### src/rtl/integrator_gen2_pkg.sv
// Shared types and constants for the heading PID datapath.
package pid_pkg;

    typedef enum logic [1:0] {
        IDLE   = 2'd0,
        SETTLE = 2'd1,
        RUN    = 2'd2
    } integ_state_t;

    localparam int SAT_HOLD  = 0;
    localparam int SAT_CLAMP = 1;

endpackage

### src/rtl/integrator_gen2_if.sv
// Sample/result bundle between the error saturator, integrator and PID summer.
interface integrator_gen2_if #(
    parameter int ERR_W = 10,
    parameter int OUT_W = 12
);
    logic                    moving;
    logic                    hdng_vld;
    logic                    clr;
    logic signed [ERR_W-1:0] err_sat;
    logic signed [OUT_W-1:0] I_term;
    logic                    I_vld;
    logic                    sat;

    // Upstream side: supplies samples and control, consumes the integral term.
    modport master (
        output moving, hdng_vld, clr, err_sat,
        input  I_term, I_vld, sat
    );

    // Integrator side.
    modport slave (
        input  moving, hdng_vld, clr, err_sat,
        output I_term, I_vld, sat
    );
endinterface

### src/rtl/integrator_gen2_sat_add.sv
// Signed add with overflow detect and hold/clamp result select.
// Purely combinational so the derivative path can share it.
module sat_add
    import pid_pkg::*;
#(
    parameter int IN_W  = 10,
    parameter int ACC_W = 16,
    parameter int MODE  = SAT_HOLD
) (
    input  logic signed [IN_W-1:0]  i_a,
    input  logic signed [ACC_W-1:0] i_b,
    output logic signed [ACC_W-1:0] o_sum,
    output logic                    o_ov
);
    // One guard bit is enough: |a| is always smaller than the accumulator range.
    logic signed [ACC_W:0] w_s;

    assign w_s  = {{(ACC_W + 1 - IN_W){i_a[IN_W-1]}}, i_a} + {i_b[ACC_W-1], i_b};
    assign o_ov = w_s[ACC_W] ^ w_s[ACC_W-1];

    // Choose wrapped sum, held old value or the rail matching the true sign.
    always_comb begin
        o_sum = w_s[ACC_W-1:0];
        if (o_ov) begin
            if (MODE == SAT_CLAMP) begin
                o_sum = w_s[ACC_W] ? {1'b1, {(ACC_W-1){1'b0}}}
                                   : {1'b0, {(ACC_W-1){1'b1}}};
            end else begin
                o_sum = i_b;
            end
        end
    end
endmodule

### src/rtl/integrator_gen2.sv
// Integral-term accumulator for the heading PID controller: settle window
// after motion starts, hold/clamp overflow policy, periodic leak, sync clear.
module integrator_gen2
    import pid_pkg::*;
#(
    parameter int ERR_W       = 10,
    parameter int ACC_W       = 16,
    parameter int OUT_W       = 12,
    parameter int SAT_MODE    = SAT_HOLD,
    parameter int LEAK_SHIFT  = 0,
    parameter int LEAK_PERIOD = 64,
    parameter int SETTLE      = 8
) (
    input logic               clk,
    input logic               rst,
    integrator_gen2_if.slave  bus
);
    localparam int LC_W = (LEAK_PERIOD > 1) ? $clog2(LEAK_PERIOD) : 1;
    localparam int ST_W = (SETTLE > 1) ? $clog2(SETTLE) : 1;

    integ_state_t            r_state;
    logic signed [ACC_W-1:0] r_acc;
    logic [LC_W-1:0]         r_leak_cnt;
    logic [ST_W-1:0]         r_settle_cnt;
    logic                    r_sat;
    logic                    r_i_vld;

    logic signed [ACC_W-1:0] w_v;
    logic                    w_ov;
    logic signed [ACC_W-1:0] w_leak;
    logic                    w_leak_due;
    logic                    w_accept;

    sat_add #(
        .IN_W  (ERR_W),
        .ACC_W (ACC_W),
        .MODE  (SAT_MODE)
    ) u_sat_add (
        .i_a   (bus.err_sat),
        .i_b   (r_acc),
        .o_sum (w_v),
        .o_ov  (w_ov)
    );

    // Leak acts on the post-overflow value; v - (v>>>k) stays in range and
    // drives -1 to 0 because the arithmetic shift of -1 is -1.
    assign w_leak     = w_v - (w_v >>> LEAK_SHIFT);
    assign w_leak_due = (LEAK_SHIFT > 0) && (r_leak_cnt == LC_W'(LEAK_PERIOD - 1));
    assign w_accept   = (r_state == pid_pkg::RUN) && bus.hdng_vld && !bus.clr;

    // FSM, counters and accumulator; priority rst > !moving > clr > sample.
    always_ff @(posedge clk or posedge rst) begin
        if (rst) begin
            r_state      <= pid_pkg::IDLE;
            r_acc        <= '0;
            r_leak_cnt   <= '0;
            r_settle_cnt <= '0;
            r_sat        <= 1'b0;
            r_i_vld      <= 1'b0;
        end else if (!bus.moving) begin
            r_state      <= pid_pkg::IDLE;
            r_acc        <= '0;
            r_leak_cnt   <= '0;
            r_settle_cnt <= '0;
            r_sat        <= 1'b0;
            r_i_vld      <= 1'b0;
        end else begin
            case (r_state)
                pid_pkg::IDLE: begin
                    r_settle_cnt <= '0;
                    r_state      <= (SETTLE == 0) ? pid_pkg::RUN : pid_pkg::SETTLE;
                end
                pid_pkg::SETTLE: begin
                    if (r_settle_cnt == ST_W'(SETTLE - 1)) begin
                        r_state <= pid_pkg::RUN;
                    end else begin
                        r_settle_cnt <= r_settle_cnt + ST_W'(1);
                    end
                end
                pid_pkg::RUN: r_state <= pid_pkg::RUN;
                default:      r_state <= pid_pkg::IDLE;
            endcase

            if (bus.clr) begin
                r_acc      <= '0;
                r_leak_cnt <= '0;
                r_sat      <= 1'b0;
                r_i_vld    <= 1'b0;
            end else if (w_accept) begin
                r_acc   <= w_leak_due ? w_leak : w_v;
                r_sat   <= w_ov;
                r_i_vld <= 1'b1;
                if (LEAK_SHIFT > 0) begin
                    r_leak_cnt <= w_leak_due ? '0 : r_leak_cnt + LC_W'(1);
                end
            end else begin
                r_i_vld <= 1'b0;
            end
        end
    end

    assign bus.I_term = r_acc[ACC_W-1 -: OUT_W];
    assign bus.I_vld  = r_i_vld;
    assign bus.sat    = r_sat;

endmodule

### src/flat_wrapper.sv
// flat-port wrapper written by rule: the top's interface ports become plain ports
module integrator_gen2_flat import pid_pkg::*;
#(
    parameter int ERR_W       = 10,
    parameter int ACC_W       = 16,
    parameter int OUT_W       = 12,
    parameter int SAT_MODE    = SAT_HOLD,
    parameter int LEAK_SHIFT  = 0,
    parameter int LEAK_PERIOD = 64,
    parameter int SETTLE      = 8
)
  (clk, rst, bus_moving, bus_hdng_vld, bus_clr, bus_err_sat, bus_I_term, bus_I_vld, bus_sat);
  integrator_gen2_if #(.ERR_W(ERR_W), .OUT_W(OUT_W)) bus_i ();
  input logic clk;
  input logic rst;
  input wire logic [$bits(bus_i.moving)-1:0] bus_moving;
  input wire logic [$bits(bus_i.hdng_vld)-1:0] bus_hdng_vld;
  input wire logic [$bits(bus_i.clr)-1:0] bus_clr;
  input wire logic [$bits(bus_i.err_sat)-1:0] bus_err_sat;
  output wire logic [$bits(bus_i.I_term)-1:0] bus_I_term;
  output wire logic [$bits(bus_i.I_vld)-1:0] bus_I_vld;
  output wire logic [$bits(bus_i.sat)-1:0] bus_sat;
  assign bus_i.moving = bus_moving;
  assign bus_i.hdng_vld = bus_hdng_vld;
  assign bus_i.clr = bus_clr;
  assign bus_i.err_sat = bus_err_sat;
  assign bus_I_term = bus_i.I_term;
  assign bus_I_vld = bus_i.I_vld;
  assign bus_sat = bus_i.sat;
  integrator_gen2 #(.ERR_W(ERR_W), .ACC_W(ACC_W), .OUT_W(OUT_W), .SAT_MODE(SAT_MODE), .LEAK_SHIFT(LEAK_SHIFT), .LEAK_PERIOD(LEAK_PERIOD), .SETTLE(SETTLE)) u_core (.clk(clk), .rst(rst), .bus(bus_i));
endmodule
### config.mk
export PLATFORM = ihp-sg13g2
export DESIGN_NAME = integrator_gen2_flat
export DESIGN_NICKNAME = d
export VERILOG_FILES = /design/src/rtl/integrator_gen2_pkg.sv /design/src/rtl/integrator_gen2_if.sv /design/src/rtl/integrator_gen2_sat_add.sv /design/src/rtl/integrator_gen2.sv /design/src/flat_wrapper.sv
export SDC_FILE = /design/constraint.sdc
export NUM_CORES = 1
export LEC_CHECK = 0
export ABC_AREA = 1
export BUFFER_PORTS_ARGS = -buffer_cell sg13g2_buf_2
export CAP_MARGIN = 20
export CORE_ASPECT_RATIO = 0.8
export CORE_MARGIN = 18
export CORE_UTILIZATION = 45
export DETAILED_ROUTE_END_ITERATION = 8
export PLACE_DENSITY = 0.65
export REMOVE_ABC_BUFFERS = 1
export SKIP_CTS_REPAIR_TIMING = 1
export SLEW_MARGIN = 40
export SYNTH_ARGS = -nofsm -noshare
export SYNTH_HDL_FRONTEND = slang
export SYNTH_SLANG_ARGS = --single-unit
### constraint.sdc
create_clock -name clk -period 2 [get_ports clk]
set_clock_uncertainty 0.2 [all_clocks]
set_input_delay 0.2 -clock clk [delete_from_list [all_inputs] [get_ports clk]]
set_output_delay 0.2 -clock clk [all_outputs]
set_load 0.02 [all_outputs]
### ihp-sg13g2_excerpts/config.mk
# Some lines of ihp-sg13g2/config.mk
# A value set with ?= is a default, which the design's own settings replace.
export DONT_USE_CELLS += \
sg13g2_lgcp_1 \
sg13g2_sighold \
sg13g2_slgcp_1 \
sg13g2_dfrbp_2
export IO_PLACER_V ?= Metal2
export IO_PLACER_H ?= Metal3
export CORE_MARGIN ?= 17.5
export PLACE_DENSITY ?= 0.65
export MIN_ROUTING_LAYER    ?= Metal2
export MAX_ROUTING_LAYER    ?= Metal5
### ihp-sg13g2_excerpts/tech.lef
# Some lines of ihp-sg13g2/lef/sg13g2_tech.lef
LAYER Metal1
  TYPE ROUTING ;
  DIRECTION HORIZONTAL ;
  PITCH 0.42 ;
  WIDTH 0.16 ;
END Metal1
LAYER Metal2
  TYPE ROUTING ;
  DIRECTION VERTICAL ;
  PITCH 0.48 ;
  WIDTH 0.20 ;
END Metal2
LAYER Metal3
  TYPE ROUTING ;
  DIRECTION HORIZONTAL ;
  PITCH 0.42 ;
  WIDTH 0.20 ;
END Metal3
LAYER Metal4
  TYPE ROUTING ;
  DIRECTION VERTICAL ;
  PITCH 0.48 ;
  WIDTH 0.20 ;
END Metal4
LAYER Metal5
  TYPE ROUTING ;
  DIRECTION HORIZONTAL ;
  PITCH 0.42 ;
  WIDTH 0.20 ;
END Metal5
# Some lines of ihp-sg13g2/lef/sg13g2_stdcell.lef
SITE CoreSite
  CLASS CORE ;
  SIZE 0.48 BY 3.78 ;
END CoreSite
### ihp-sg13g2_excerpts/setRC.tcl
# Some lines of ihp-sg13g2/setRC.tcl
# kohm/um and pF/um, for estimates until the routed wires are extracted.
set_layer_rc -layer Metal2 -resistance 2.53519E-03 -capacitance 1.69121E-04
set_layer_rc -layer Metal3 -resistance 1.54329E-03 -capacitance 1.82832E-04
set_layer_rc -layer Metal4 -resistance 6.31424E-04 -capacitance 1.66454E-04
set_layer_rc -layer Metal5 -resistance 6.84051E-04 -capacitance 8.57431E-05
set_wire_rc -signal -resistance 2.07259E-03 -capacitance 1.73072E-04
set_wire_rc -clock -resistance 2.48603E-03 -capacitance 1.44812E-04
### ihp-sg13g2_excerpts/cells.lib
/* An excerpt, not the whole library; the values are those that the flow read. Cells: for some kinds
   of gate, the type with the most total area after synthesis of the first run. It also covers part
   of the worst setup path after synthesis of the first run. Some of that path's arcs have their
   delay table, with only the index points near the path's slews and loads. The other tables are
   samples, cut to their first index points. Other cells, attributes and tables are omitted. */
/* ihp-sg13g2/lib/sg13g2_stdcell_typ_1p20V_25C.lib */
library (sg13g2_stdcell_typ_1p20V_25C) {
  delay_model : table_lookup;
  capacitive_load_unit (1,pf);
  leakage_power_unit : "1pW";
  time_unit : "1ns";
  voltage_unit : "1V";
  nom_temperature : 25;
  nom_voltage : 1.2;
  operating_conditions (sg13g2_stdcell_typ_1p20V_25C) {
    process : 1;
    temperature : 25;
    voltage : 1.2;
  }
  power_lut_template (POWER_7x7ds1) {
    variable_1 : input_transition_time;
    variable_2 : total_output_net_capacitance;
  }
  lu_table_template (TIMING_DELAY_7x7ds1) {
    variable_1 : input_net_transition;
    variable_2 : total_output_net_capacitance;
  }
  power_lut_template (passive_POWER_7x1ds1) {
    variable_1 : input_transition_time;
  }
  cell (sg13g2_buf_8) {
    area : 23.5872;
    pin (X) {
      direction : "output";
      function : "A";
      max_capacitance : 2.4;
      timing () {
        related_pin : "A";
        timing_sense : positive_unate;
        timing_type : combinational;
        cell_fall (TIMING_DELAY_7x7ds1) {
          index_1 ("0.0186, 0.0966, 0.174");
          index_2 ("0.001, 0.1872");
          values ( \
            "0.0630408, 0.128584", \
            "0.100198, 0.166951", \
            "0.124937, 0.193854" \
          );
        }
      }
    }
    pin (A) {
      direction : "input";
      capacitance : 0.00856578;
      rise_capacitance : 0.00870885;
      fall_capacitance : 0.00842272;
    }
  }
  cell (sg13g2_dfrbpq_1) {
    area : 48.9888;
    cell_leakage_power : 510.516;
    pin (Q) {
      direction : "output";
      function : "IQ";
      max_capacitance : 0.3;
      timing () {
        related_pin : "CLK";
        timing_sense : non_unate;
        timing_type : rising_edge;
        cell_rise (TIMING_DELAY_7x7ds1) {
          index_1 ("0.0186, 0.0966, 0.174");
          index_2 ("0.001, 0.0234");
          values ( \
            "0.156312, 0.221556", \
            "0.193883, 0.259702", \
            "0.219552, 0.28525" \
          );
        }
      }
    }
    pin (CLK) {
      direction : "input";
      capacitance : 0.00276968;
      rise_capacitance : 0.00296935;
      fall_capacitance : 0.00253673;
      internal_power () {
        rise_power (passive_POWER_7x1ds1) {
          index_1 ("0.0186, 0.0966, 0.174");
          values ( \
            "0.0110468, 0.0106605, 0.0106869" \
          );
        }
      }
    }
    pin (D) {
      direction : "input";
      capacitance : 0.00141962;
      rise_capacitance : 0.00140953;
      fall_capacitance : 0.00142972;
    }
    pin (RESET_B) {
      direction : "input";
      capacitance : 0.00508666;
      rise_capacitance : 0.00509659;
      fall_capacitance : 0.00507838;
    }
    ff (IQ,IQN) {
      clear : "RESET_B'";
      clocked_on : "CLK";
      next_state : "D";
    }
  }
  cell (sg13g2_nand2_2) {
    area : 10.8864;
    cell_leakage_power : 160.595;
    pin (Y) {
      direction : "output";
      function : "!(A*B)";
      max_capacitance : 0.6;
      timing () {
        related_pin : "A";
        timing_sense : negative_unate;
        timing_type : combinational;
        cell_rise (TIMING_DELAY_7x7ds1) {
          index_1 ("0.0186, 0.0966, 0.174, 0.3294");
          index_2 ("0.001, 0.0468");
          values ( \
            "0.0204448, 0.0866931", \
            "0.0389719, 0.129352", \
            "0.0479238, 0.162963", \
            "0.0586559, 0.215349" \
          );
        }
        cell_fall (TIMING_DELAY_7x7ds1) {
          index_1 ("0.0186, 0.0966, 0.174");
          index_2 ("0.001, 0.0468");
          values ( \
            "0.027759, 0.128487", \
            "0.0486642, 0.169885", \
            "0.0604594, 0.205843" \
          );
        }
      }
      internal_power () {
        related_pin : "B";
        rise_power (POWER_7x7ds1) {
          index_1 ("0.0186, 0.0966");
          index_2 ("0.001, 0.0468");
          values ( \
            "0.0038376, 0.00416932", \
            "0.00355756, 0.00389618" \
          );
        }
      }
    }
    pin (A) {
      direction : "input";
      capacitance : 0.00559162;
      rise_capacitance : 0.00568422;
      fall_capacitance : 0.00549903;
    }
    pin (B) {
      direction : "input";
      capacitance : 0.00571313;
      rise_capacitance : 0.00595231;
      fall_capacitance : 0.00547395;
    }
  }
  cell (sg13g2_nand3_1) {
    area : 9.072;
    pin (Y) {
      direction : "output";
      function : "!(A*B*C)";
      max_capacitance : 0.3;
      timing () {
        related_pin : "A";
        timing_sense : negative_unate;
        timing_type : combinational;
        cell_fall (TIMING_DELAY_7x7ds1) {
          index_1 ("0.0186, 0.0966, 0.174");
          index_2 ("0.001, 0.0234");
          values ( \
            "0.0439296, 0.180243", \
            "0.0694206, 0.217081", \
            "0.0856332, 0.252329" \
          );
        }
      }
    }
    pin (A) {
      direction : "input";
      capacitance : 0.00287977;
      rise_capacitance : 0.00291574;
      fall_capacitance : 0.0028438;
    }
    pin (B) {
      direction : "input";
      capacitance : 0.00300949;
      rise_capacitance : 0.00311491;
      fall_capacitance : 0.00290407;
    }
    pin (C) {
      direction : "input";
      capacitance : 0.00297917;
      rise_capacitance : 0.00310025;
      fall_capacitance : 0.00285809;
    }
  }
  cell (sg13g2_nor2_1) {
    area : 7.2576;
    cell_leakage_power : 82.9235;
    pin (Y) {
      direction : "output";
      function : "!(A+B)";
      max_capacitance : 0.3;
    }
    pin (A) {
      direction : "input";
      capacitance : 0.00304068;
      rise_capacitance : 0.00301218;
      fall_capacitance : 0.00306918;
    }
    pin (B) {
      direction : "input";
      capacitance : 0.00291906;
      rise_capacitance : 0.00299277;
      fall_capacitance : 0.00284534;
    }
  }
  cell (sg13g2_o21ai_1) {
    area : 9.072;
    pin (Y) {
      direction : "output";
      function : "!((A1+A2)*B1)";
      max_capacitance : 0.3;
      timing () {
        related_pin : "A1";
        timing_sense : negative_unate;
        timing_type : combinational;
        cell_rise (TIMING_DELAY_7x7ds1) {
          index_1 ("0.0186, 0.0966");
          index_2 ("0.001, 0.0234, 0.039");
          values ( \
            "0.0668415, 0.223627, 0.330984", \
            "0.0953483, 0.256032, 0.363672" \
          );
        }
      }
    }
    pin (A1) {
      direction : "input";
      capacitance : 0.00337155;
      rise_capacitance : 0.00346418;
      fall_capacitance : 0.00327892;
    }
    pin (A2) {
      direction : "input";
      capacitance : 0.0033406;
      rise_capacitance : 0.00352754;
      fall_capacitance : 0.00315366;
    }
    pin (B1) {
      direction : "input";
      capacitance : 0.00320963;
      rise_capacitance : 0.00329962;
      fall_capacitance : 0.00311964;
    }
  }
  cell (sg13g2_xor2_1) {
    area : 14.5152;
    cell_leakage_power : 184.817;
    pin (X) {
      direction : "output";
      function : "(A^B)";
      max_capacitance : 0.3;
    }
    pin (A) {
      direction : "input";
      capacitance : 0.00574527;
      rise_capacitance : 0.00581365;
      fall_capacitance : 0.00567688;
    }
    pin (B) {
      direction : "input";
      capacitance : 0.00513561;
      rise_capacitance : 0.00521677;
      fall_capacitance : 0.00505445;
    }
  }
}
* The excerpt's cells in the synthesized netlist of the first run
** Instances and area
- dfrbpq_1 :: count 23, area of all instances 1126.7 um^2
- nand2_2 :: count 40, area of all instances 435.5 um^2
- nand3_1 :: count 24, area of all instances 217.7 um^2
- nor2_1 :: count 27, area of all instances 196.0 um^2
- xor2_1 :: count 8, area of all instances 116.1 um^2
- o21ai_1 :: count 12, area of all instances 108.9 um^2
- buf_8 :: count 1, area of all instances 23.6 um^2
- other types (16) :: count 118, area of all instances 925.3 um^2
- total :: count 253, area of all instances 3149.8 um^2

* Slew, load and delay along the worst setup path after synthesis of the first run
Ideal clock, no wire load.
** Start of the path
- Kind :: register -> register
- Launch clock arrival :: 0.0000 ns
** Arc by arc
- dfrbpq_1 :: pins CLK->Q, transitions rise->rise, input transition 0.0000 ns, fanout 3, output load 0.0146 pF, cell delay 0.1870 ns, output arrival 0.1870 ns
- nand2_2 :: pins A->Y, transitions rise->fall, input transition 0.0695 ns, fanout 2, output load 0.0061 pF, cell delay 0.0541 ns, output arrival 0.2411 ns
- o21ai_1 :: pins A1->Y, transitions fall->rise, input transition 0.0399 ns, fanout 2, output load 0.0092 pF, cell delay 0.1325 ns, output arrival 0.3736 ns
- nand2_2 :: pins A->Y, transitions rise->fall, input transition 0.1274 ns, fanout 2, output load 0.0077 pF, cell delay 0.0726 ns, output arrival 0.4462 ns
- nand2_2 :: pins A->Y, transitions fall->rise, input transition 0.0538 ns, fanout 2, output load 0.0092 pF, cell delay 0.0426 ns, output arrival 0.4889 ns
- nand2_2 :: pins A->Y, transitions rise->fall, input transition 0.0374 ns, fanout 2, output load 0.0077 pF, cell delay 0.0483 ns, output arrival 0.5372 ns
- nand2_2 :: pins A->Y, transitions fall->rise, input transition 0.0442 ns, fanout 2, output load 0.0092 pF, cell delay 0.0398 ns, output arrival 0.5770 ns
- nand2_2 :: pins A->Y, transitions rise->fall, input transition 0.0374 ns, fanout 3, output load 0.0108 pF, cell delay 0.0554 ns, output arrival 0.6324 ns
- nand2_2 :: pins A->Y, transitions fall->rise, input transition 0.0525 ns, fanout 2, output load 0.0087 pF, cell delay 0.0414 ns, output arrival 0.6738 ns
- nand2_2 :: pins A->Y, transitions rise->fall, input transition 0.0395 ns, fanout 3, output load 0.0138 pF, cell delay 0.0632 ns, output arrival 0.7369 ns
- nand2_2 :: pins A->Y, transitions fall->rise, input transition 0.0560 ns, fanout 2, output load 0.0058 pF, cell delay 0.0376 ns, output arrival 0.7744 ns
- nand3_1 :: pins A->Y, transitions rise->fall, input transition 0.0294 ns, fanout 1, output load 0.0055 pF, cell delay 0.0751 ns, output arrival 0.8496 ns
- nand2_2 :: pins A->Y, transitions fall->rise, input transition 0.0723 ns, fanout 3, output load 0.0095 pF, cell delay 0.0486 ns, output arrival 0.8982 ns
- nand3_1 :: pins A->Y, transitions rise->fall, input transition 0.0396 ns, fanout 1, output load 0.0055 pF, cell delay 0.0788 ns, output arrival 0.9770 ns
- nand2_2 :: pins A->Y, transitions fall->rise, input transition 0.0839 ns, fanout 3, output load 0.0094 pF, cell delay 0.0519 ns, output arrival 1.0289 ns
- nand3_1 :: pins A->Y, transitions rise->fall, input transition 0.0416 ns, fanout 2, output load 0.0083 pF, cell delay 0.0972 ns, output arrival 1.1261 ns
- nand2_2 :: pins A->Y, transitions fall->rise, input transition 0.1031 ns, fanout 2, output load 0.0086 pF, cell delay 0.0551 ns, output arrival 1.1812 ns
- nand2_2 :: pins A->Y, transitions rise->fall, input transition 0.0436 ns, fanout 2, output load 0.0057 pF, cell delay 0.0455 ns, output arrival 1.2266 ns
- nand3_1 :: pins A->Y, transitions fall->rise, input transition 0.0388 ns, fanout 1, output load 0.0057 pF, cell delay 0.0461 ns, output arrival 1.2728 ns
- nand2_2 :: pins A->Y, transitions rise->fall, input transition 0.0492 ns, fanout 1, output load 0.0055 pF, cell delay 0.0466 ns, output arrival 1.3194 ns
- nand2_2 :: pins A->Y, transitions fall->rise, input transition 0.0346 ns, fanout 9, output load 0.0288 pF, cell delay 0.0674 ns, output arrival 1.3868 ns
- nand2_2 :: pins A->Y, transitions rise->fall, input transition 0.0758 ns, fanout 7, output load 0.0255 pF, cell delay 0.1050 ns, output arrival 1.4918 ns
- buf_8 :: pins A->X, transitions fall->fall, input transition 0.0930 ns, fanout 10, output load 0.0550 pF, cell delay 0.1178 ns, output arrival 1.6096 ns
- nand2_2 :: pins A->Y, transitions fall->rise, input transition 0.0380 ns, fanout 1, output load 0.0057 pF, cell delay 0.0324 ns, output arrival 1.6420 ns
- nand2_2 :: pins A->Y, transitions rise->fall, input transition 0.0346 ns, fanout 1, output load 0.0014 pF, cell delay 0.0330 ns, output arrival 1.6751 ns
** End of the path
- Arrival :: 1.6751 ns
- Data required time :: 1.6818 ns
- Path slack :: 0.0068 ns

==> out/qor.yml, run 1 <==
status: "finished with violations"
violations: "negative setup slack"
power_leakage_nw: 196
rsz0062_at_grt: "yes"
detail-route-antenna-nets: 0
placedInstanceArea_sq_mm: 0.00356
setup_violations: 16
yosysWarnings: 1
ctsHtreeMaxLevel: 2
fmax_mhz: 467
regArea_sq_mm: 0.00113
fin_crit_ns: 2.14
numPortBuffers: 28
gr-total-overflow: 0
worst_pin_slew_ns: 0.236
antenna_found_initial: 0
placementRows: 19
grtUsageTotal: 0.0567
critical_path_class: "reg2reg"
hold_path.class: "in2reg"
clkTransAtPathRegs_ns: 0.05
final_cell_count_no_fill: 318
dr.pass1.iters: 4
area_delta_synth_final_pct: 20.2
drive_above_1_share: 0.296
n_tap_cell: 0
drtIter0Drc: 73
wl_per_cell_um: 18.4
fin_ws_ns: -0.141
fin_tns_setup_ns: -1.12
via_per_inst: 5.39
cts.sinks: 23
cp_data_required_time_ns: 1.88
antennaDiodeCount: 0
drc: 0
synth_cells: 253
cts_tree: "built"
rrSetupSlack_ns: -0.14
fill_cells: 412
slew_viol_final: 0
peakVddDrop_v: 0.00500
period_share: 1.07
drt-total-wl_um: 5840
syn-cell-area_sq_mm: 0.00315
power_density_mw_per_mm2: 298
dpl.hpwl_um: 4520
globalplace.congestion: 0.472
multiInputGateArea_sq_mm: 0.00181
die_x_um: 130
grt_pass1_vias: 1722
grt_first_pass_wirelength_um: 9350
slew-limit-headroom: 0.906
synth_seq_area_share: 0.358
synth_cell_types: 23
root_buffer: "buf_4"
num_vias: 1713
io_pins: 29
finalInstanceArea_sq_mm: 0.00379
endpoint_kind: "register"
design.die.area_sq_mm: 0.0144
critPathMaxFanout: 3
cp_data_arrival_time_ns: 2.02
p_total_mw: 1.13
grt_max_degree: 9
core-area_sq_mm: 0.00669
hold_viol: 0
fin_nets: 334
cap_violations: 0
synth-seq-cells: 23
dieHeight_um: 111
drv_fanout: 0
start_kind: "register"
cts_buffers: 5
clk_latency_ns: 0.19
initial_core_util: 0.471
dp.cells: 297
clockBufferDepth: 2
avgSynthCellArea_sq_um: 12.4
[routing by layer]
| metal | global-route usage | share of wire | vias up | routed length [um] |
|---|---|---|---|---|
| Metal4 | 0 | 0.021 | 3 | 124 |
| Metal1 | - | - | 947 | - |
| Metal2 | 0.129 | 0.51 | 739 | 2960 |
| Metal3 | 0.100 | 0.47 | 24 | 2720 |
| Metal5 | 0 | 0.0074 | - | 43 |
[cells in the final DEF, fill, tap and decap left out]
master    Yosys  routed
nand2_2      40      48
buf_1        15      42
nand2_1      41      33
buf_2         1      30
nor2_1       27      26
nand3_1      24      24
inv_1        20      21
dfrbpq_1     23      20
o21ai_1      12      12
a21oi_1      11      11
xor2_1        8       8
nor3_1        8       8
nor2b_1       6       6
buf_4         0       6
nand2b_1      3       3
and2_1        3       3
buf_8         1       3
dfrbpq_2      0       3
or2_1         2       2
a21oi_2       2       2
nand4_1       2       2
nor2_2        0       1
nand2b_2      1       1
a21o_1        1       1
a22oi_1       1       1
and3_1        1       1
[metrics by stage]
stage / utilization / setup slack [ns] / hold slack (ns)
2_1_floorplan: - / -0.107 / 0.0529
4_1_cts: 0.543 / -0.139 / 0.00447
3_5_place_dp: 0.532 / -0.196 / 0.0625
3_3_place_gp: 0.532 / -0.159 / 0.0565
6_report: 0.566 / -0.141 / 0.0126
5_1_grt: 0.566 / -0.315 / 0.0111
[worst max-delay path: stages (launching register included)]
cell      delay [ns]
dfrbpq_2        0.20
nand2_2         0.05
o21ai_1         0.12
nand2_2         0.08
nand2_2         0.04
nand2_2         0.05
nand2_2         0.04
nand2_2         0.05
nand2_2         0.04
nand2_2         0.07
nand2_2         0.04
buf_1           0.07
buf_1           0.06
buf_1           0.06
buf_1           0.07
buf_1           0.08
buf_1           0.07
buf_1           0.06
buf_1           0.06
buf_1           0.06
buf_1           0.06
nand2_1         0.06
and2_1          0.08
nor3_1          0.09
nand3_1         0.10
nand2_1         0.05
[layout make-up]
type                    count  share of cell area
repair buffers             76               0.175
clock inverters             1             0.00144
clock buffers               5              0.0192
inverters                  20              0.0287
flip-flops and latches     23               0.299
multi-input cells         193               0.477
[worst paths after layout]
kind | startpoint | to | depth (start not counted)
max | u_core.r_acc[0] | u_core.r_acc[7] | 25
min in group asynchronous | rst | u_core.r_acc[1] | 2
max in group asynchronous | rst | u_core.r_acc[3] | 3
min | bus_moving | u_core.r_state[0] | 3
min reg2reg | u_core.r_state[0] | u_core.r_state[1] | 1
max reg2reg | u_core.r_acc[0] | u_core.r_acc[7] | 25
[registers in the layout, indices dropped and copies added, names as in the netlist]
signal               count
u_core.r_acc            16
u_core.bus.sat           1
u_core.bus.I_vld         1
u_core.r_settle_cnt      3
u_core.r_state           2
[where the power goes]
group | switching (mW) | internal (mW)
registers | 0.0222 | 0.672
clock network | 0.101 | 0.0938
logic | 0.134 | 0.106
total | 0.257 | 0.872
[logic make-up after synthesis]
kind of cell	after synthesis	synth area share
flip-flops	23	0.358
buffers and inverters	37	0.0795
AO/OA/AOI/OAI	27	0.0829
AND/OR/NAND/NOR	158	0.443
XOR/XNOR	8	0.0369
[cells in the mapped netlist]
master | number | area [sq um]
a21o_1 | 1 | 12.7
nor2b_1 | 6 | 54.4
xor2_1 | 8 | 116
nor2_1 | 27 | 196
and3_1 | 1 | 12.7
a22oi_1 | 1 | 10.8
buf_2 | 1 | 9.07
nand2b_2 | 1 | 14.5
nand3_1 | 24 | 218
a21oi_2 | 2 | 29.0
or2_1 | 2 | 18.1
nand2_1 | 41 | 298
inv_1 | 20 | 109
and2_1 | 3 | 27.2
a21oi_1 | 11 | 99.8
nor3_1 | 8 | 72.6
nand4_1 | 2 | 21.8
buf_1 | 15 | 109
dfrbpq_1 | 23 | 1130
nand2b_1 | 3 | 27.2
o21ai_1 | 12 | 109
nand2_2 | 40 | 435
buf_8 | 1 | 23.6
Note: power is estimated with default switching activity, not from simulation.
==> run 2: changes to the inputs <==
- REMOVE_ABC_BUFFERS: 1 -> default
==> out/qor.yml, run 2 (synthesis results as in run 1) <==
grt_max_degree: 9
grtUsageTotal: 0.0599
startpoint: "u_core.r_acc[0]"
crit_chain: "nand2_2, o21ai_1, nand2_2, nand2_2, nand2_2, nand2_2, nand2_2, nand2_2, nand2_2, nand2_2, nand3_1, nand2_2, nand3_1, nand2_2, nand3_1, nand2_2, nand2_2, nand3_1, nand2_2, nand2_2, nand2_2, buf_8, nand2_2, nand2_2"
via_per_inst: 5.37
core-area_sq_mm: 0.00669
detail-route-antenna-nets: 0
ctsHtreeMaxLevel: 2
slew_viol_final: 0
status: "finished with violations"
antenna_found_initial: 0
regArea_sq_mm: 0.00113
rrSetupSlack_ns: -0.19
fin_crit_ns: 2.19
io_pins: 29
critPathMaxStageDelay_ns: 0.20
drt-total-wl_um: 6000
power_frac_comb: 0.209
dpl.hpwl_um: 4730
reg2reg_from: "u_core.r_acc[0]"
rsz0062_at_grt: "yes"
drtIter0Drc: 88
die_x_um: 130
numPortBuffers: 28
peakVddDrop_v: 0.00246
fin_nets: 329
initial_core_util: 0.471
most-common-layout-cells: "nand2_2, buf_1, nand2_1, buf_2, nor2_1"
fin_ws_ns: -0.185
critPathSlowestCell: "dfrbpq_2"
clk_latency_ns: 0.20
slew-limit-headroom: 0.888
multiInputGateArea_sq_mm: 0.00180
power_density_mw_per_mm2: 298
cellInternalPower_uw: 867
syn_nets: 268
gr-total-overflow: 0
power_leakage_nw: 200
top_regs: "u_core.r_acc (16), u_core.r_settle_cnt (3), u_core.r_state (2)"
endpoint_kind: "register"
violations: "negative setup slack"
cp_data_required_time_ns: 1.88
clkTransAtPathRegs_ns: 0.04
start_kind: "register"
period_share: 1.09
top_register: "u_core.r_acc"
dieHeight_um: 111
root_buffer: "buf_4"
hold_path.class: "in2reg"
seqPwrFrac: 0.612
path_buf_inv: 1
cts_tree: "built"
wl_per_cell_um: 19.2
placementRows: 19
drv_fanout: 0
grt_first_pass_wirelength_um: 9660
crit_top_cell: "nand2_2"
cts_buffers: 5
fill_cells: 397
critPathMaxFanout: 5
setup_violations: 17
dr.pass1.iters: 4
min-delay-start: "bus_moving"
clockBufferDepth: 2
largest_reg_flops: 16
antennaDiodeCount: 0
globalplace.congestion: 0.469
drc: 0
worst_pin_slew_ns: 0.281
netSwitchingFraction: 0.232
cp_data_arrival_time_ns: 2.07
critical_path_class: "reg2reg"
design.die.area_sq_mm: 0.0144
layout_commonest_cell: "nand2_2"
n_tap_cell: 0
final_core_util: 0.566
hold_slack_ns: 0.00851
area_delta_synth_final_pct: 20.1
grt_pass1_vias: 1719
hold_viol: 0
cap_violations: 0
switchingPower_uw: 262
fmax_mhz: 458
power_frac_clock: 0.179
cp_top_family: "simple AND/OR/NAND/NOR gates"
num_vias: 1682
cts.sinks: 23
drive_above_1_share: 0.294
==> run 2: cell types whose count changed in the layout (fill, tap and decap cells not counted), sizes merged <==
| cell | previous run | this run |
|---|---|---|
| buf | 81 | 76 |
==> run 2: path summary, 6_finish.rpt <==
path                                endpoint  cells past startpoint
max                         u_core.r_acc[12]                     24
min reg2reg                u_core.r_state[1]                      1
min                        u_core.r_state[0]                      3
max in group asynchronous     u_core.bus.sat                      3
max reg2reg                 u_core.r_acc[12]                     24
min in group asynchronous    u_core.r_acc[1]                      2
==> run 2: layer usage <==
metal	wire length, um	global-route usage	vias up	share of wire
Metal1	-	-	934	-
Metal2	3050	0.141	716	0.51
Metal3	2770	0.102	32	0.46
Metal4	184	0	0	0.031
Metal5	0	0	-	0
==> run 2: worst reg2reg max path: cells and delay by family, from the launching register on <==
kind,cells,stage delay (ns)
and+or+nand+nor,22,1.41
DFF,1,0.20
AOI/OAI and AO/OA,1,0.13
buffers and inverters,1,0.13
==> run 2: cell type report <==
| class | count | area share |
|---|---|---|
| clock buffer | 5 | 0.0192 |
| clock inverter | 1 | 0.00144 |
| inverter | 20 | 0.0288 |
| multi-input combinational | 193 | 0.476 |
| sequential | 23 | 0.299 |
| timing repair buffer | 71 | 0.176 |
==> run 2: power by group through the flow <==
stage | Combinational, mW | Clock, mW | Sequential (mW)
after global placement | 0.218 | 0 | 0.698
after floorplan | 0.158 | 0 | 0.695
final | 0.236 | 0.202 | 0.691
after detailed placement | 0.221 | 0 | 0.699
after CTS | 0.222 | 0.211 | 0.690
after global routing | 0.265 | 0.227 | 0.696
==> run 2: per-stage QoR <==
step | setup slack [ns] | instances | area, sq um | power, mW | setup TNS, ns
global route | -0.358 | 313 | 3780 | 1.19 | -5.72
CTS | -0.156 | 303 | 3620 | 1.12 | -2.35
finish | -0.185 | 313 | 3780 | 1.13 | -2.89
detailed placement | -0.210 | 297 | 3550 | 0.919 | -3.29
global placement | -0.147 | 297 | 3550 | 0.916 | -2.24
floorplan | 0.00677 | 253 | 3150 | 0.852 | 0
==> run 3: changes to the inputs <==
- PLACE_DENSITY: 0.65 -> 0.63
- clock period: 2 -> 2.6 ns (I/O delays scaled with it)
==> out/qor.yml, run 3 (synthesis results as in run 1) <==
status: "complete, no violations"
initial_core_util: 0.471
critical_path_class: "reg2reg"
fmax_mhz: 442
power_density_mw_per_mm2: 244
cp_data_arrival_time_ns: 2.14
placementRows: 19
antenna_found_initial: 0
core-area_sq_mm: 0.00669
cellInternalPower_uw: 650
cts.sinks: 23
busiest_layer: "Metal2"
period_share: 0.870
fin_tns_setup_ns: 0
dr.pass1.iters: 4
setup_violations: 0
metal2_usage: 0.114
wl_metal4_um: 48
drc: 0
power_leakage_nw: 214
grtUsageTotal: 0.0547
hold_path.class: "in2reg"
slew_viol_final: 0
crit_top_cell: "nand2_2"
power_frac_comb: 0.186
p_total_uw: 835
numPortBuffers: 28
seqPwrFrac: 0.637
critPathMaxFanout: 8
area_delta_synth_final_pct: 8.70
fin_nets: 297
use_metal3: 0.105
grt_util_metal4: 0
cap_violations: 0
clockBufferDepth: 2
critPathSlowestCell: "dfrbpq_1"
grt_max_degree: 9
drv_fanout: 0
worst_pin_slew_ns: 0.308
fin_crit_ns: 2.26
endpoint_kind: "register"
crit_chain: "nand2_2, o21ai_1, nand2_2, nand2_2, nand2_2, nand2_2, nand2_2, nand2_2, nand2_2, nand2_2, nand3_1, nand2_2, nand3_1, nand2_2, nand3_1, nand2_2, nand3_1, nand2_2, nand2_2, nand2_2, buf_1, nand2_1, nand2_1"
critPathMaxStageDelay_ns: 0.21
via_per_inst: 5.57
dpl.hpwl_um: 4360
clk_latency_ns: 0.19
dieHeight_um: 111
globalplace.congestion: 0.470
design.die.area_sq_mm: 0.0144
detail-route-antenna-nets: 0
ctsHtreeMaxLevel: 2
n_tap_cell: 0
largest_reg_flops: 16
io_pins: 29
most-common-layout-cells: "nand2_1, nand2_2, buf_2, nor2_1, nand3_1"
wl_metal3_um: 2710
layout_commonest_cell: "nand2_1"
netSwitchingFraction: 0.221
cts_tree: "built"
rsz0062_at_grt: "no"
gr-total-overflow: 0
wl_per_cell_um: 19.1
wl_metal2_um: 2600
start_kind: "register"
die_x_um: 130
grt_first_pass_wirelength_um: 9010
top_register: "u_core.r_acc"
drt-total-wl_um: 5360
num_vias: 1564
switchingPower_uw: 185
slew-limit-headroom: 0.877
hold_viol: 0
cts_buffers: 5
drtIter0Drc: 47
peakVddDrop_v: 0.00388
drive_above_1_share: 0.278
antennaDiodeCount: 0
clkTransAtPathRegs_ns: 0.05
power_frac_clock: 0.177
grt_pass1_vias: 1708
root_buffer: "buf_4"
syn_nets: 268
top_regs: "u_core.r_acc (16), u_core.r_settle_cnt (3), u_core.r_state (2)"
cp_data_required_time_ns: 2.47
-- run 3: changes by cell type in the layout (fill, tap and decap cells not counted) --
| cell | previous run | this run |
|---|---|---|
| buf_8 | 6 | 0 |
| dfrbpq_2 | 2 | 0 |
| nor2_2 | 1 | 0 |
| nand2_1 | 34 | 41 |
| buf_1 | 37 | 9 |
| nor2_1 | 26 | 27 |
| nand2_2 | 47 | 40 |
| dfrbpq_1 | 21 | 23 |
| buf_2 | 28 | 30 |
-- run 3: per-layer routing --
| layer | part of all wire | vias up |
|---|---|---|
| Metal3 | 0.51 | 10 |
| Metal4 | 0.0089 | 0 |
| Metal1 | - | 871 |
| Metal2 | 0.49 | 683 |
| Metal5 | 0 | - |
-- run 3: per-stage QoR --
stage / hold slack [ns] / cells / cell area, sq um / util / setup WS, ns
after floorplan: 0.0529 / 253 / 3150 / - / 0.549
after global placement: 0.0629 / 275 / 3350 / 0.500 / 0.219
after detailed placement: 0.0677 / 275 / 3350 / 0.500 / 0.215
after CTS: 0.0665 / 281 / 3420 / 0.512 / 0.313
after global routing: 0.0698 / 281 / 3420 / 0.512 / 0.0720
final: 0.0743 / 281 / 3420 / 0.512 / 0.338
-- run 3: layout make-up --
cell class	count	area, sq um
clock buffers	5	72.6
clock inverters	1	5.44
fillers	423	3260
inverters	20	109
multi-input cells	193	1770
flip-flops and latches	23	1130
repair buffers	39	337
-- run 3: worst paths after layout --
path                              startpoint                 to  slack [ns]  depth (start not counted)
setup / recovery             u_core.r_acc[0]    u_core.r_acc[6]        0.34                         23
hold / removal                    bus_moving  u_core.r_state[0]        0.07                          3
setup reg to reg             u_core.r_acc[0]    u_core.r_acc[6]        0.34                         23
max in group asynchronous                rst  u_core.r_state[0]        1.59                          4
hold reg to reg            u_core.r_state[0]  u_core.r_state[1]        0.08                          1
min in group asynchronous                rst     u_core.bus.sat        0.08                          2
-- run 3: power by group through the flow --
| stage | logic (mW) | clock network, mW | registers, mW |
|---|---|---|---|
| after floorplan | 0.121 | 0 | 0.534 |
| after global placement | 0.156 | 0 | 0.538 |
| after detailed placement | 0.156 | 0 | 0.538 |
| after CTS | 0.157 | 0.154 | 0.532 |
| after global routing | 0.176 | 0.165 | 0.534 |
| final | 0.156 | 0.147 | 0.532 |
-- run 3: worst max-delay path: cells and delay by family, from the launching register on --
family	cells	cell delay (ns)
buffers and inverters	1	0.19
AND/OR/NAND/NOR	21	1.39
flip-flops	1	0.21
AO/OA/AOI/OAI	1	0.15
